[config.mk]
export PLATFORM = ihp-sg13g2
export DESIGN_NAME = opsum_drain_arb
export DESIGN_NICKNAME = d
export VERILOG_FILES = /design/src/rtl/opsum_drain_arb_pkg.sv /design/src/rtl/opsum_drain_arb_rr.sv /design/src/rtl/opsum_drain_arb.sv
export SDC_FILE = /design/constraint.sdc
export NUM_CORES = 1
export LEC_CHECK = 0
export ABC_AREA = 1
export ABC_CLOCK_PERIOD_IN_PS = 2510
export BUFFER_PORTS_ARGS = -buffer_cell sg13g2_buf_2
export CAP_MARGIN = 30
export CORE_MARGIN = 35
export CORE_UTILIZATION = 55
export CTS_CLUSTER_SIZE = 7
export DETAILED_ROUTE_END_ITERATION = 10
export GPL_TIMING_DRIVEN = 0
export HOLD_SLACK_MARGIN = 0.02
export PLACE_DENSITY = 0.95
export SKIP_LAST_GASP = 1
export SYNTH_ARGS = -nofsm -noshare
export SYNTH_HDL_FRONTEND = slang
export SYNTH_SLANG_ARGS = --single-unit
[constraint.sdc]
create_clock -name clk -period 2.51 [get_ports clk]
set_input_delay 0.1255 -clock clk [delete_from_list [all_inputs] [get_ports clk]]
set_output_delay 0.1255 -clock clk [all_outputs]
set_load 0.01 [all_outputs]
[src/rtl/opsum_drain_arb_pkg.sv]
// opsum_drain_arb_pkg
// Shared definitions for the opsum drain arbiter:
//   - NUM_FIFO_DEF / CNT_W_DEF : default FIFO count and tile word counter width
//   - DATA_W                   : width of one drained output word
//   - state_e                  : drain FSM state encoding
package opsum_drain_arb_pkg;

  localparam int NUM_FIFO_DEF = 4;
  localparam int CNT_W_DEF    = 16;
  localparam int DATA_W       = 32;

  typedef enum logic [2:0] {
    ST_IDLE = 3'd0,
    ST_CLR  = 3'd1,
    ST_ARB  = 3'd2,
    ST_CAP  = 3'd3,
    ST_SEND = 3'd4,
    ST_DONE = 3'd5
  } state_e;

endpackage

[src/rtl/opsum_drain_arb_rr.sv]
// rr_arbiter
// Round-robin grant: the search starts at ptr_i and wraps, lowest offset wins.
// Ports:
//   req_i       : request vector, one bit per requester
//   ptr_i       : index that has highest priority this cycle
//   gnt_o       : one-hot grant (all zero when no request)
//   gnt_idx_o   : binary index of the granted requester
//   gnt_valid_o : at least one request was granted
// N must be a power of two so the rotated index wraps by plain truncation.
module rr_arbiter #(
  parameter int N     = 4,
  parameter int IDX_W = $clog2(N)
) (
  input  logic [N-1:0]     req_i,
  input  logic [IDX_W-1:0] ptr_i,
  output logic [N-1:0]     gnt_o,
  output logic [IDX_W-1:0] gnt_idx_o,
  output logic             gnt_valid_o
);

  // rot_req[i] is the request of the requester i positions after the pointer.
  logic [N-1:0]     rot_req;
  logic [IDX_W-1:0] rot_idx [N];

  genvar gi;
  generate
    for (gi = 0; gi < N; gi++) begin : g_rot
      assign rot_idx[gi] = ptr_i + IDX_W'(gi);
      assign rot_req[gi] = req_i[rot_idx[gi]];
    end
  endgenerate

  // Scan from the far end so the smallest offset is the one left standing.
  always_comb begin
    gnt_o       = '0;
    gnt_idx_o   = '0;
    gnt_valid_o = 1'b0;
    for (int i = N - 1; i >= 0; i--) begin
      if (rot_req[i]) begin
        gnt_valid_o = 1'b1;
        gnt_idx_o   = rot_idx[i];
      end
    end
    if (gnt_valid_o) begin
      gnt_o[gnt_idx_o] = 1'b1;
    end
  end

endmodule

[src/rtl/opsum_drain_arb.sv]
// opsum_drain_arb
// Drains a tile of output words from NUM_FIFO opsum FIFOs, round-robin, onto a
// single valid/ready word stream.
// Ports:
//   clk, rst                 : clock, asynchronous active-high reset
//   start_i                  : start a tile (ignored unless idle)
//   pack32_i, tile_words_i   : pop width and tile length, sampled on start
//   fifo_full_i/empty_i      : per-FIFO status flags
//   fifo_data_i              : per-FIFO registered pop data, FIFO k at [32k+31:32k]
//   fifo_pop_en_o            : one-hot pop strobe
//   fifo_pop_mod_o           : pop width to all FIFOs (latched pack32)
//   fifo_reset_o             : one-cycle synchronous clear at tile start
//   out_valid_o/ready_i      : downstream handshake
//   out_data_o, out_src_o    : word and the FIFO it came from
//   busy_o, done_o           : tile in progress, tile-complete pulse
//   stall_cnt_o              : only with OPSUM_DRAIN_ARB_PERF_EN; saturating count of
//                              SEND cycles where the consumer was not ready
module opsum_drain_arb
  import opsum_drain_arb_pkg::*;
#(
  parameter int NUM_FIFO = NUM_FIFO_DEF,
  parameter int CNT_W    = CNT_W_DEF
) (
  input  logic                         clk,
  input  logic                         rst,
  input  logic                         start_i,
  input  logic                         pack32_i,
  input  logic [CNT_W-1:0]             tile_words_i,
  input  logic [NUM_FIFO-1:0]          fifo_full_i,
  input  logic [NUM_FIFO-1:0]          fifo_empty_i,
  input  logic [NUM_FIFO*DATA_W-1:0]   fifo_data_i,
  output logic [NUM_FIFO-1:0]          fifo_pop_en_o,
  output logic                         fifo_pop_mod_o,
  output logic                         fifo_reset_o,
  output logic                         out_valid_o,
  input  logic                         out_ready_i,
  output logic [DATA_W-1:0]            out_data_o,
  output logic [$clog2(NUM_FIFO)-1:0]  out_src_o,
  output logic                         busy_o,
  output logic                         done_o
`ifdef OPSUM_DRAIN_ARB_PERF_EN
  ,
  output logic [31:0]                  stall_cnt_o
`endif
);

  localparam int IDX_W = $clog2(NUM_FIFO);

  state_e             state_q, state_d;
  logic               pack32_q, pack32_d;
  logic [CNT_W-1:0]   tile_q, tile_d;
  logic [CNT_W-1:0]   cnt_q, cnt_d;
  logic [CNT_W-1:0]   cnt_inc;
  logic [IDX_W-1:0]   ptr_q, ptr_d;
  logic [IDX_W-1:0]   src_q, src_d;
  logic [DATA_W-1:0]  data_q, data_d;

  logic [NUM_FIFO-1:0] elig;
  logic [NUM_FIFO-1:0] gnt;
  logic [IDX_W-1:0]    gnt_idx;
  logic                gnt_valid;
  logic [DATA_W-1:0]   fifo_word [NUM_FIFO];

  genvar gi;
  generate
    for (gi = 0; gi < NUM_FIFO; gi++) begin : g_word
      assign fifo_word[gi] = fifo_data_i[gi*DATA_W +: DATA_W];
    end
  endgenerate

  // A 32-bit pop needs two 16-bit entries, so only a full FIFO qualifies.
  assign elig = pack32_q ? fifo_full_i : ~fifo_empty_i;

  rr_arbiter #(
    .N     (NUM_FIFO),
    .IDX_W (IDX_W)
  ) u_rr (
    .req_i       (elig),
    .ptr_i       (ptr_q),
    .gnt_o       (gnt),
    .gnt_idx_o   (gnt_idx),
    .gnt_valid_o (gnt_valid)
  );

  assign cnt_inc = cnt_q + CNT_W'(1);

  always_comb begin
    state_d  = state_q;
    pack32_d = pack32_q;
    tile_d   = tile_q;
    cnt_d    = cnt_q;
    ptr_d    = ptr_q;
    src_d    = src_q;
    data_d   = data_q;
    case (state_q)
      ST_IDLE: begin
        if (start_i) begin
          state_d  = ST_CLR;
          pack32_d = pack32_i;
          tile_d   = tile_words_i;
          cnt_d    = '0;
        end
      end
      ST_CLR: begin
        ptr_d   = '0;
        state_d = (tile_q == '0) ? ST_DONE : ST_ARB;
      end
      ST_ARB: begin
        if (gnt_valid) begin
          src_d   = gnt_idx;
          ptr_d   = gnt_idx + IDX_W'(1);
          state_d = ST_CAP;
        end
      end
      ST_CAP: begin
        // FIFO pop data is registered, so it is valid the cycle after the strobe.
        data_d  = fifo_word[src_q];
        state_d = ST_SEND;
      end
      ST_SEND: begin
        if (out_ready_i) begin
          cnt_d   = cnt_inc;
          state_d = (cnt_inc == tile_q) ? ST_DONE : ST_ARB;
        end
      end
      ST_DONE: state_d = ST_IDLE;
      default: state_d = ST_IDLE;
    endcase
  end

  always_ff @(posedge clk or posedge rst) begin
    if (rst) begin
      state_q  <= ST_IDLE;
      pack32_q <= 1'b0;
      tile_q   <= '0;
      cnt_q    <= '0;
      ptr_q    <= '0;
      src_q    <= '0;
      data_q   <= '0;
    end else begin
      state_q  <= state_d;
      pack32_q <= pack32_d;
      tile_q   <= tile_d;
      cnt_q    <= cnt_d;
      ptr_q    <= ptr_d;
      src_q    <= src_d;
      data_q   <= data_d;
    end
  end

  assign fifo_pop_en_o  = (state_q == ST_ARB) ? gnt : '0;
  assign fifo_pop_mod_o = pack32_q;
  assign fifo_reset_o   = (state_q == ST_CLR);
  assign out_valid_o    = (state_q == ST_SEND);
  assign out_data_o     = data_q;
  assign out_src_o      = src_q;
  assign busy_o         = (state_q != ST_IDLE);
  assign done_o         = (state_q == ST_DONE);

`ifdef OPSUM_DRAIN_ARB_PERF_EN
  logic [31:0] stall_q, stall_d;

  always_comb begin
    stall_d = stall_q;
    if (state_q == ST_CLR) begin
      stall_d = '0;
    end else if (state_q == ST_SEND && !out_ready_i && stall_q != '1) begin
      stall_d = stall_q + 32'd1;
    end
  end

  always_ff @(posedge clk or posedge rst) begin
    if (rst) stall_q <= '0;
    else     stall_q <= stall_d;
  end

  assign stall_cnt_o = stall_q;
`endif

endmodule

# Word-level counts from Yosys, hierarchy flattened
# Index checks and enable logic that the tools add are counted.
[totals]
ff_bits = 72
input_bits = 157
out_inout_bits = 43
word_cells = 76
[classes]
add_sub_neg = 5
n_lt_le_gt_ge = 7
n_eq_ne = 9
mux = 35
n_bitwise = 2
n_reduce_logical = 11
[op_table]
columns = ["cell", "n"]
rows = [
  ["$bmux 32 s2", 1],
  ["$mux 32", 2],
  ["$mux 16", 2],
  ["$pmux 16 s2", 1],
  ["$add 16x1->16 const B", 1],
  ["$eq 16x16->1", 1],
  ["$logic_not 16->1", 1],
  ["$lt 2x3->1 const B", 5],
  ["$mux 3", 5],
  ["$pmux 3 s5", 1],
  ["$mux 4", 3],
  ["$mux 2", 5],
  ["$mux 1", 9],
  ["$bmux 1 s2", 4],
  ["$eq 3x2->1 const B", 2],
  ["$eq 3x3->1 const B", 2],
  ["$reduce_and 2->1", 3],
  ["$reduce_and 3->1", 2],
  ["$add 2x1->2 const B", 2],
  ["$add 2x2->2 const B", 2],
  ["$ne 2x2->1 const B", 2],
  ["$not 4->4", 1],
  ["$pmux 2 s2", 1],
  ["$reduce_bool 2->1", 2],
  ["9 further kinds", 9],
]

# Depth between registers and ports, before layout
# Gate-level depths: netlist (run 1).
[logic_depth]
ltp_word = 14
mapped_depth = 20
ltp_nobuf = 19

# Hierarchy
# A second synthesis (run 1) with hierarchy kept.
[hier_totals]
cells_unflattened = 625
area_unflattened_um2 = 8518.6
[by_module_without_submodules]
columns = ["module", "n_inst", "cells_per_inst", "area_each_um2", "seq_area_each_um2"]
rows = [
  ["opsum_drain_arb", 1, 571, 8006.9, 3527.2],
  ["rr_arbiter", 1, 54, 511.7, 0.0],
]

# Worst setup path before layout (run 1)
# Ideal clock, no wire load.
[synth_timing]
path_kind = "flip-flop to flip-flop"
start = "reg cnt_q[0]"
end = "reg state_q[0]"
setup_ps = 120
arrival_time_ps = 1600
required_ps = 2390
setup_slack_ps = 789
path_stages_with_launch = 14
path_buffers = 1
period_less_slack_ps = 1721
cell_sequence = "dfrbpq_1 buf_16 nand2_2 nor3_2 nand4_1 nor3_2 nand3_1 nor3_2 nand3_1 xnor2_1 xnor2_1 nor3_2 nor3_1 nor2b_2"
[synth_via]
elab_chain_len = 5
[synth_lines]
columns = ["item", "line", "text"]
rows = [
  ["start, declared", "opsum_drain_arb.sv:52", "logic [CNT_W-1:0] cnt_q, cnt_d;"],
  ["start signal, assigned", "opsum_drain_arb.sv:144", "cnt_q <= cnt_d;"],
  ["$add 16x1->16", "opsum_drain_arb.sv:85", "assign cnt_inc = cnt_q + CNT_W'(1);"],
  ["$eq 16x16->1", "opsum_drain_arb.sv:123", "state_d = (cnt_inc == tile_q) ? ST_DONE : ST_ARB;"],
  ["$mux 3", "opsum_drain_arb.sv:123", ""],
  ["$mux 3", "opsum_drain_arb.sv:121", "if (out_ready_i) begin"],
  ["$pmux 3 s5", "opsum_drain_arb.sv:95", "case (state_q)"],
  ["end signal, assigned", "opsum_drain_arb.sv:141", "state_q <= state_d;"],
  ["end, declared", "opsum_drain_arb.sv:49", "state_e state_q, state_d;"],
]
# No other way between the ends. The select of a mux whose other input is x is not followed.
# A chain may end at the register's enable or synchronous reset.

# Worst setup path in the final report (run 1)
# Ends and elaborated chain as after synthesis.

==> results.py, run 1 <==
metrics = {
    "drt": {
        "wl_per_cell_um": 31.9,
        "ant_nets": 0,
        "viasPerCell": 6.26,
        "drtIter0Drc": 492,
        "dr.pass1.iters": 4,
        "drc_errors": 0,
        "vias": 5460,
        "drt-total-wl_mm": 27.8,
    },
    "setup_path": {
        "reg2reg_depth": 15,
        "crit_type": "reg2reg",
        "startpoint_type": "flop",
        "end_kind": "flop",
        "r2r_end": "state_q[0]",
        "ff2ff_setup_slack_ns": 0.35,
        "critPathLaunch": "cnt_q[0]",
        "r2r-start": "cnt_q[0]",
        "worstPathArrival_ns": 2.37,
        "cp_data_required_time_ns": 2.72,
        "worstPathMaxFanout": 7,
    },
    "worst_hold_path": {
        "hold_end": "out_data_o[21]",
        "min_delay_path_depth": 4,
        "hp-class": "in2reg",
        "worst_hold_startpoint": "fifo_data_i[117]",
    },
    "global_routing": {
        "grt.overflow.total": 0,
        "grt_max_degree": 17,
        "track_usage_pct": 9.81,
        "grt_pass1_wl_mm": 39.7,
        "antenna_found_initial": 0,
        "first_global_vias": 5118,
    },
    "cts": {
        "cts_tree": "built",
        "cts_inserted_buffers": 17,
        "cts-resized-gates": 0,
        "clk_path_buf_depth": 2,
        "cts-htree-levels": 4,
        "clk-insertion-delay-late_ns": 0.33,
        "clkSinkCount": 72,
        "postCtsSetupBuffers": 0,
        "cts-root-buf": "buf_4",
        "path_clk_slew_ns": 0.04,
    },
    "power_and_ir_drop": {
        "swShare_pct": 33.8,
        "p_int_uw": 3670,
        "power_switching_uw": 1870,
        "power_leakage_uw": 0.293,
        "clkPwrFrac_pct": 14.9,
        "pwr-share-seq_pct": 43.0,
        "combPwrFrac_pct": 42.1,
        "p_per_area_nw_per_um2": 502,
        "report.power.total_uw": 5540,
        "peakVddDrop_mv": 7.35,
    },
    "timing": {
        "period_needed_ns": 2.16,
        "hold_violations": 0,
        "fin_worst_skew_ns": 0.00515,
        "fin_crit_sh_pct": 86.0,
        "max_freq_mhz": 463,
        "fin_tns_setup_ns": 0,
        "worst_pin_slew_ns": 0.345,
        "setup_viol": 0,
        "finalMaxSlewViolations": 0,
        "drv_fanout": 1,
        "rsz0062_at_grt": "no",
        "slew_headroom_pct": 86.2,
    },
    "placement": {
        "dp_hpwl_mm": 23.1,
        "port_buffers": 199,
        "post-place-cells": 830,
        "place_congestion": 0.618,
    },
    "layout": {
        "fin_cells": 872,
        "synthToLayoutAreaGrowth_pct": 34.0,
        "num-fill-cells": 587,
        "final_nets": 1023,
        "antennaDiodeCount": 0,
        "drive_gt1_share_pct": 26.1,
    },
    "logic_synthesis": {
        "synthesis.area_um2": 8230,
        "synthCells": 592,
        "avgSynthCellArea_um2": 13.9,
        "seq_area_frac_synth_pct": 42.8,
        "synth_seq_cells": 72,
        "syn_nets": 749,
        "ys_warn_count": 1,
        "yosys.cell_types.count": 23,
    },
    "outcome": {
        "status": "finished, violations left",
        "violations": "max-fanout violations",
    },
    "floorplanning": {
        "core.rowCount": 31,
        "die_x_um": 192,
        "dieArea_um2": 37000,
        "taps": 0,
        "core_area_um2": 14300,
        "die_y_um": 192,
        "initial_utilization_pct": 57.6,
        "io_pins": 200,
    },
    "flow_run": {
        "maxCapViolCount": 0,
    },
}
## area by class of cell
type	count	area [um^2]	area share [%]
clock buffers	17	392	3.55
repair buffers	255	2370	21.4
inverters	71	390	3.54
flip-flops and latches	72	3530	32.0
plain buffers	32	270	2.45
multi-input cells	417	4040	36.7
clock inverters	8	43.5	0.395
## critical path, cell delays in order (launching register included)
cell and delay [ns]:
dfrbpq_1 0.22, buf_16 0.10, nand2_2 0.07, nor3_2 0.13
nand4_1 0.24, nor3_2 0.18, nand3_1 0.19, nor3_2 0.15
nand3_1 0.18, nand2_1 0.10, nand2_2 0.06, nand2_2 0.03
nand3_1 0.14, nor3_2 0.12, nor3_1 0.07, nor2b_2 0.06
## cell usage in the layout (no fill, tap or decap), drive strengths merged
cell type and instances:
a21oi 47, a221oi 1, buf 287, dfrbpq 72, dlygate4sd3 17, inv 79, mux2 41, nand2 80
nand2b 7, nand3 22, nand3b 2, nand4 4, nor2 58, nor2b 5, nor3 14, nor4 4
o21ai 120, xnor2 6, xor2 6
## per-stage QoR
stage | utilization (%) | hold slack [ns] | instance area (um^2) | setup WS (ns)
CTS | 77.2 | 0.0702 | 11000 | 0.369
global placement | 70.3 | 0.291 | 10000 | 0.400
detailed placement | 72.2 | 0.301 | 10300 | 0.387
global route | 77.2 | 0.0744 | 11000 | 0.117
floorplan | - | 0.240 | 8230 | 0.789
finish | 77.2 | 0.0885 | 11000 | 0.351
## logic make-up (layout without fill, tap and decap cells)
| family | count (synthesis) | count (layout) | share of synthesized area [%] |
|---|---|---|---|
| xor+xnor | 12 | 12 | 2.12 |
| mux | 41 | 41 | 9.04 |
| compound gates | 168 | 168 | 18.6 |
| flops | 72 | 72 | 42.8 |
| buf+inv | 103 | 383 | 8.02 |
| simple gates | 196 | 196 | 19.4 |
## synthesized netlist by cell type
master,instances,area [um^2]
a21oi_1,47,426
a221oi_1,1,14.5
buf_1,31,225
buf_16,1,45.4
dfrbpq_1,72,3530
inv_1,69,376
inv_2,2,14.5
mux2_1,41,744
nand2_1,77,559
nand2_2,3,32.7
nand2b_1,7,63.5
nand3_1,22,200
nand3b_1,2,25.4
nand4_1,4,43.5
nor2_1,58,421
nor2b_1,3,27.2
nor2b_2,2,25.4
nor3_1,10,90.7
nor3_2,4,65.3
nor4_1,4,43.5
o21ai_1,120,1090
xnor2_1,6,87.1
xor2_1,6,87.1
## per-layer routing
| layer | global-route usage, % | up-vias | wire, um |
|---|---|---|---|
| Metal1 | - | 2586 | - |
| Metal4 | 0.629 | 4 | 2340 |
| Metal2 | 26.3 | 2525 | 14500 |
| Metal3 | 13.7 | 345 | 11000 |
| Metal5 | 0 | - | 9 |
## worst max-delay path by stage
stage	endpoint
2_1_floorplan	state_q[0]
6_report	state_q[0]
4_1_cts	state_q[0]
3_3_place_gp	tile_q[2]
5_1_grt	state_q[0]
3_5_place_dp	state_q[2]
## state kept, by name, indices dropped and copies added, names as in the netlist
name	flops
state_q	3
out_src_o	2
tile_q	16
fifo_pop_mod_o	1
ptr_q	2
out_data_o	32
cnt_q	16
## power groups by stage
stage,clock (uW),sequential (uW),combinational [uW]
3_5_place_dp,0,2390,2260
6_report,825,2380,2330
4_1_cts,830,2380,2300
5_1_grt,882,2410,2540
3_3_place_gp,0,2370,2050
2_1_floorplan,0,2400,1360
## repair_timing
action / CTS / global route
hold buffers: 17 / 0
setup endpoints to repair: 0 / 0
hold endpoints to repair: 17 / 0
Power figures use the tool's default switching activity.
==> run 2: changes to the inputs <==
- CELL_PAD_IN_SITES_DETAIL_PLACEMENT: unset -> 1
- CELL_PAD_IN_SITES_GLOBAL_PLACEMENT: unset -> 1
- CORE_UTILIZATION: 55 -> 41
==> run 2 against run 1 <==
  * The flow still finishes with violations (max-fanout violations)
  * Wire length grew 13%
  * Worst setup slack lost 0.030 ns
  * Global-route usage shrank 0.85 points
  * Fmax shrank 1.4%
  * Clock power grew 67%
  * Critical path depth grew 1
  * Sequential power is essentially flat
  * Highest routed layer unchanged
==> results.py, run 2 (synthesis gave the netlist of run 1 again) <==
metrics = {
    "timing": {
        "slew_headroom_pct": 86.9,
        "hold_violations": 0,
        "finalHoldWorstSlack_ns": 0.0467,
        "fin_worst_skew_ns": 0.00710,
        "finalMaxSlewViolations": 0,
        "fin_crit_sh_pct": 87.2,
        "max_freq_mhz": 457,
        "worst_pin_slew_ns": 0.327,
        "fin_tns_setup_ns": 0,
        "setup_viol": 0,
        "drv_fanout": 1,
        "rsz0062_at_grt": "no",
        "period_needed_ns": 2.19,
    },
    "drt": {
        "dr.pass1.iters": 5,
        "drt-total-wl_mm": 31.4,
        "wl_per_cell_um": 35.9,
        "viasPerCell": 6.18,
        "drc_errors": 0,
        "ant_nets": 0,
        "vias": 5405,
        "drtIter0Drc": 464,
    },
    "cts": {
        "clk-insertion-delay-late_ns": 0.29,
        "cts_tree": "built",
        "clkSinkCount": 72,
        "path_clk_slew_ns": 0.03,
        "cts-htree-levels": 4,
        "cts-root-buf": "buf_8",
        "cts_inserted_buffers": 17,
        "clk_path_buf_depth": 2,
        "cts-resized-gates": 0,
    },
    "floorplanning": {
        "dieArea_um2": 44800,
        "core.rowCount": 36,
        "die_x_um": 212,
        "initial_utilization_pct": 42.7,
        "core_area_um2": 19300,
        "die_y_um": 212,
        "io_pins": 200,
        "taps": 0,
    },
    "layout": {
        "layout_common_cells": "buf_2, o21ai_1, inv_1, nand2_1",
        "synthToLayoutAreaGrowth_pct": 38.5,
        "final_core_utilization_pct": 59.2,
        "largest_reg_flops": 32,
        "antennaDiodeCount": 0,
        "fin_cells": 874,
        "drive_gt1_share_pct": 26.2,
        "final_nets": 1025,
        "num-fill-cells": 1396,
        "mostFrequentLayoutCell": "buf_2",
    },
    "setup_path": {
        "critPathBufInv": 2,
        "worstPathArrival_ns": 2.36,
        "slowest_stage": "dfrbpq_1",
        "worstPathMaxFanout": 7,
        "startpoint_type": "flop",
        "crit_type": "reg2reg",
        "cp_common_cell": "nor3_2",
        "cp_data_required_time_ns": 2.68,
        "max_stage_delay_ns": 0.21,
        "critical_path.top_delay_family": "simple AND/OR/NAND/NOR gates",
        "crit_chain": "buf_16, nand2_2, nor3_2, nand4_1, buf_2, nor3_2, nand3_1, nor3_2, nand3_1, nand2_1, nand2_2, nand2_2, nand3_1, nor3_2, nor3_1, nor2b_2",
        "end_kind": "flop",
    },
    "global_routing": {
        "grt.overflow.total": 0,
        "antenna_found_initial": 0,
        "first_global_vias": 5447,
        "grt_pass1_wl_mm": 44.3,
        "track_usage_pct": 8.96,
        "grt_max_degree": 17,
    },
    "placement": {
        "post-place-cells": 831,
        "dp_hpwl_mm": 25.5,
        "port_buffers": 199,
        "place_congestion": 0.599,
    },
    "outcome": {
        "violations": "max-fanout violations",
        "status": "finished, violations left",
    },
    "power_and_ir_drop": {
        "peakVddDrop_mv": 6.73,
        "power_leakage_uw": 0.469,
        "p_per_area_nw_per_um2": 541,
        "report.power.total_uw": 6170,
    },
    "worst_hold_path": {
        "hp-class": "in2reg",
    },
    "flow_run": {
        "maxCapViolCount": 0,
    },
}
==> run 2: cell types whose count changed in the layout (fill, tap and decap cells not counted) <==
cell / change
buf_2: +1
buf_8: -15
buf_1: +2
buf_4: -1
buf_16: +16
dlygate4sd3_1: -1
==> run 2: final timing paths <==
path | start | end | slack (ns) | cells after the start
setup / recovery | cnt_q[0] | state_q[0] | 0.32 | 16
hold / removal | tile_words_i[14] | tile_q[14] | 0.05 | 3
setup reg to reg | cnt_q[0] | state_q[0] | 0.32 | 16
hold reg to reg | cnt_q[12] | cnt_q[12] | 0.31 | 2
max in group asynchronous | rst | cnt_q[11] | 1.56 | 6
min in group asynchronous | rst | out_data_o[8] | 0.36 | 4
==> run 2: area by class of cell <==
cell class              count  area, um^2  share of cell area, %
multi-input cells         417        4040                   35.5
flip-flops and latches     72        3530                   30.9
repair buffers            257        2370                   20.8
clock buffers              17         749                   6.57
inverters                  71         390                   3.42
plain buffers              32         270                   2.37
clock inverters             8        43.5                  0.382
==> run 2: report_power, final <==
part | internal, uW | switching (uW)
Sequential | 2190 | 199
Clock | 962 | 417
Combinational | 990 | 1410
Total | 4140 | 2030
==> run 2: tightest hold or removal path: stages <==
cell	delay, ns
buf_2	0.06
nor2_1	0.04
a21oi_1	0.05
==> run 2: repair_timing <==
item,4_1_cts,5_1_grt
hold buffers,16,0
setup buffers,0,2
setup endpoints to repair,0,1
hold endpoints to repair,16,0
==> run 2: routing by layer <==
metal	vias to the layer above	wire length (um)	global-route usage (%)
Metal3	212	12500	12.9
Metal2	2602	17500	23.8
Metal1	2589	-	-
Metal5	-	8	0
Metal4	2	1430	0.384
==> run 2: stage by stage <==
stage                     instance area (um^2)  setup WS, ns
after floorplan                           8230         0.789
after global placement                   10000         0.355
after detailed placement                 10300         0.338
after CTS                                11400         0.249
after global routing                     11400        0.0867
final                                    11400         0.321
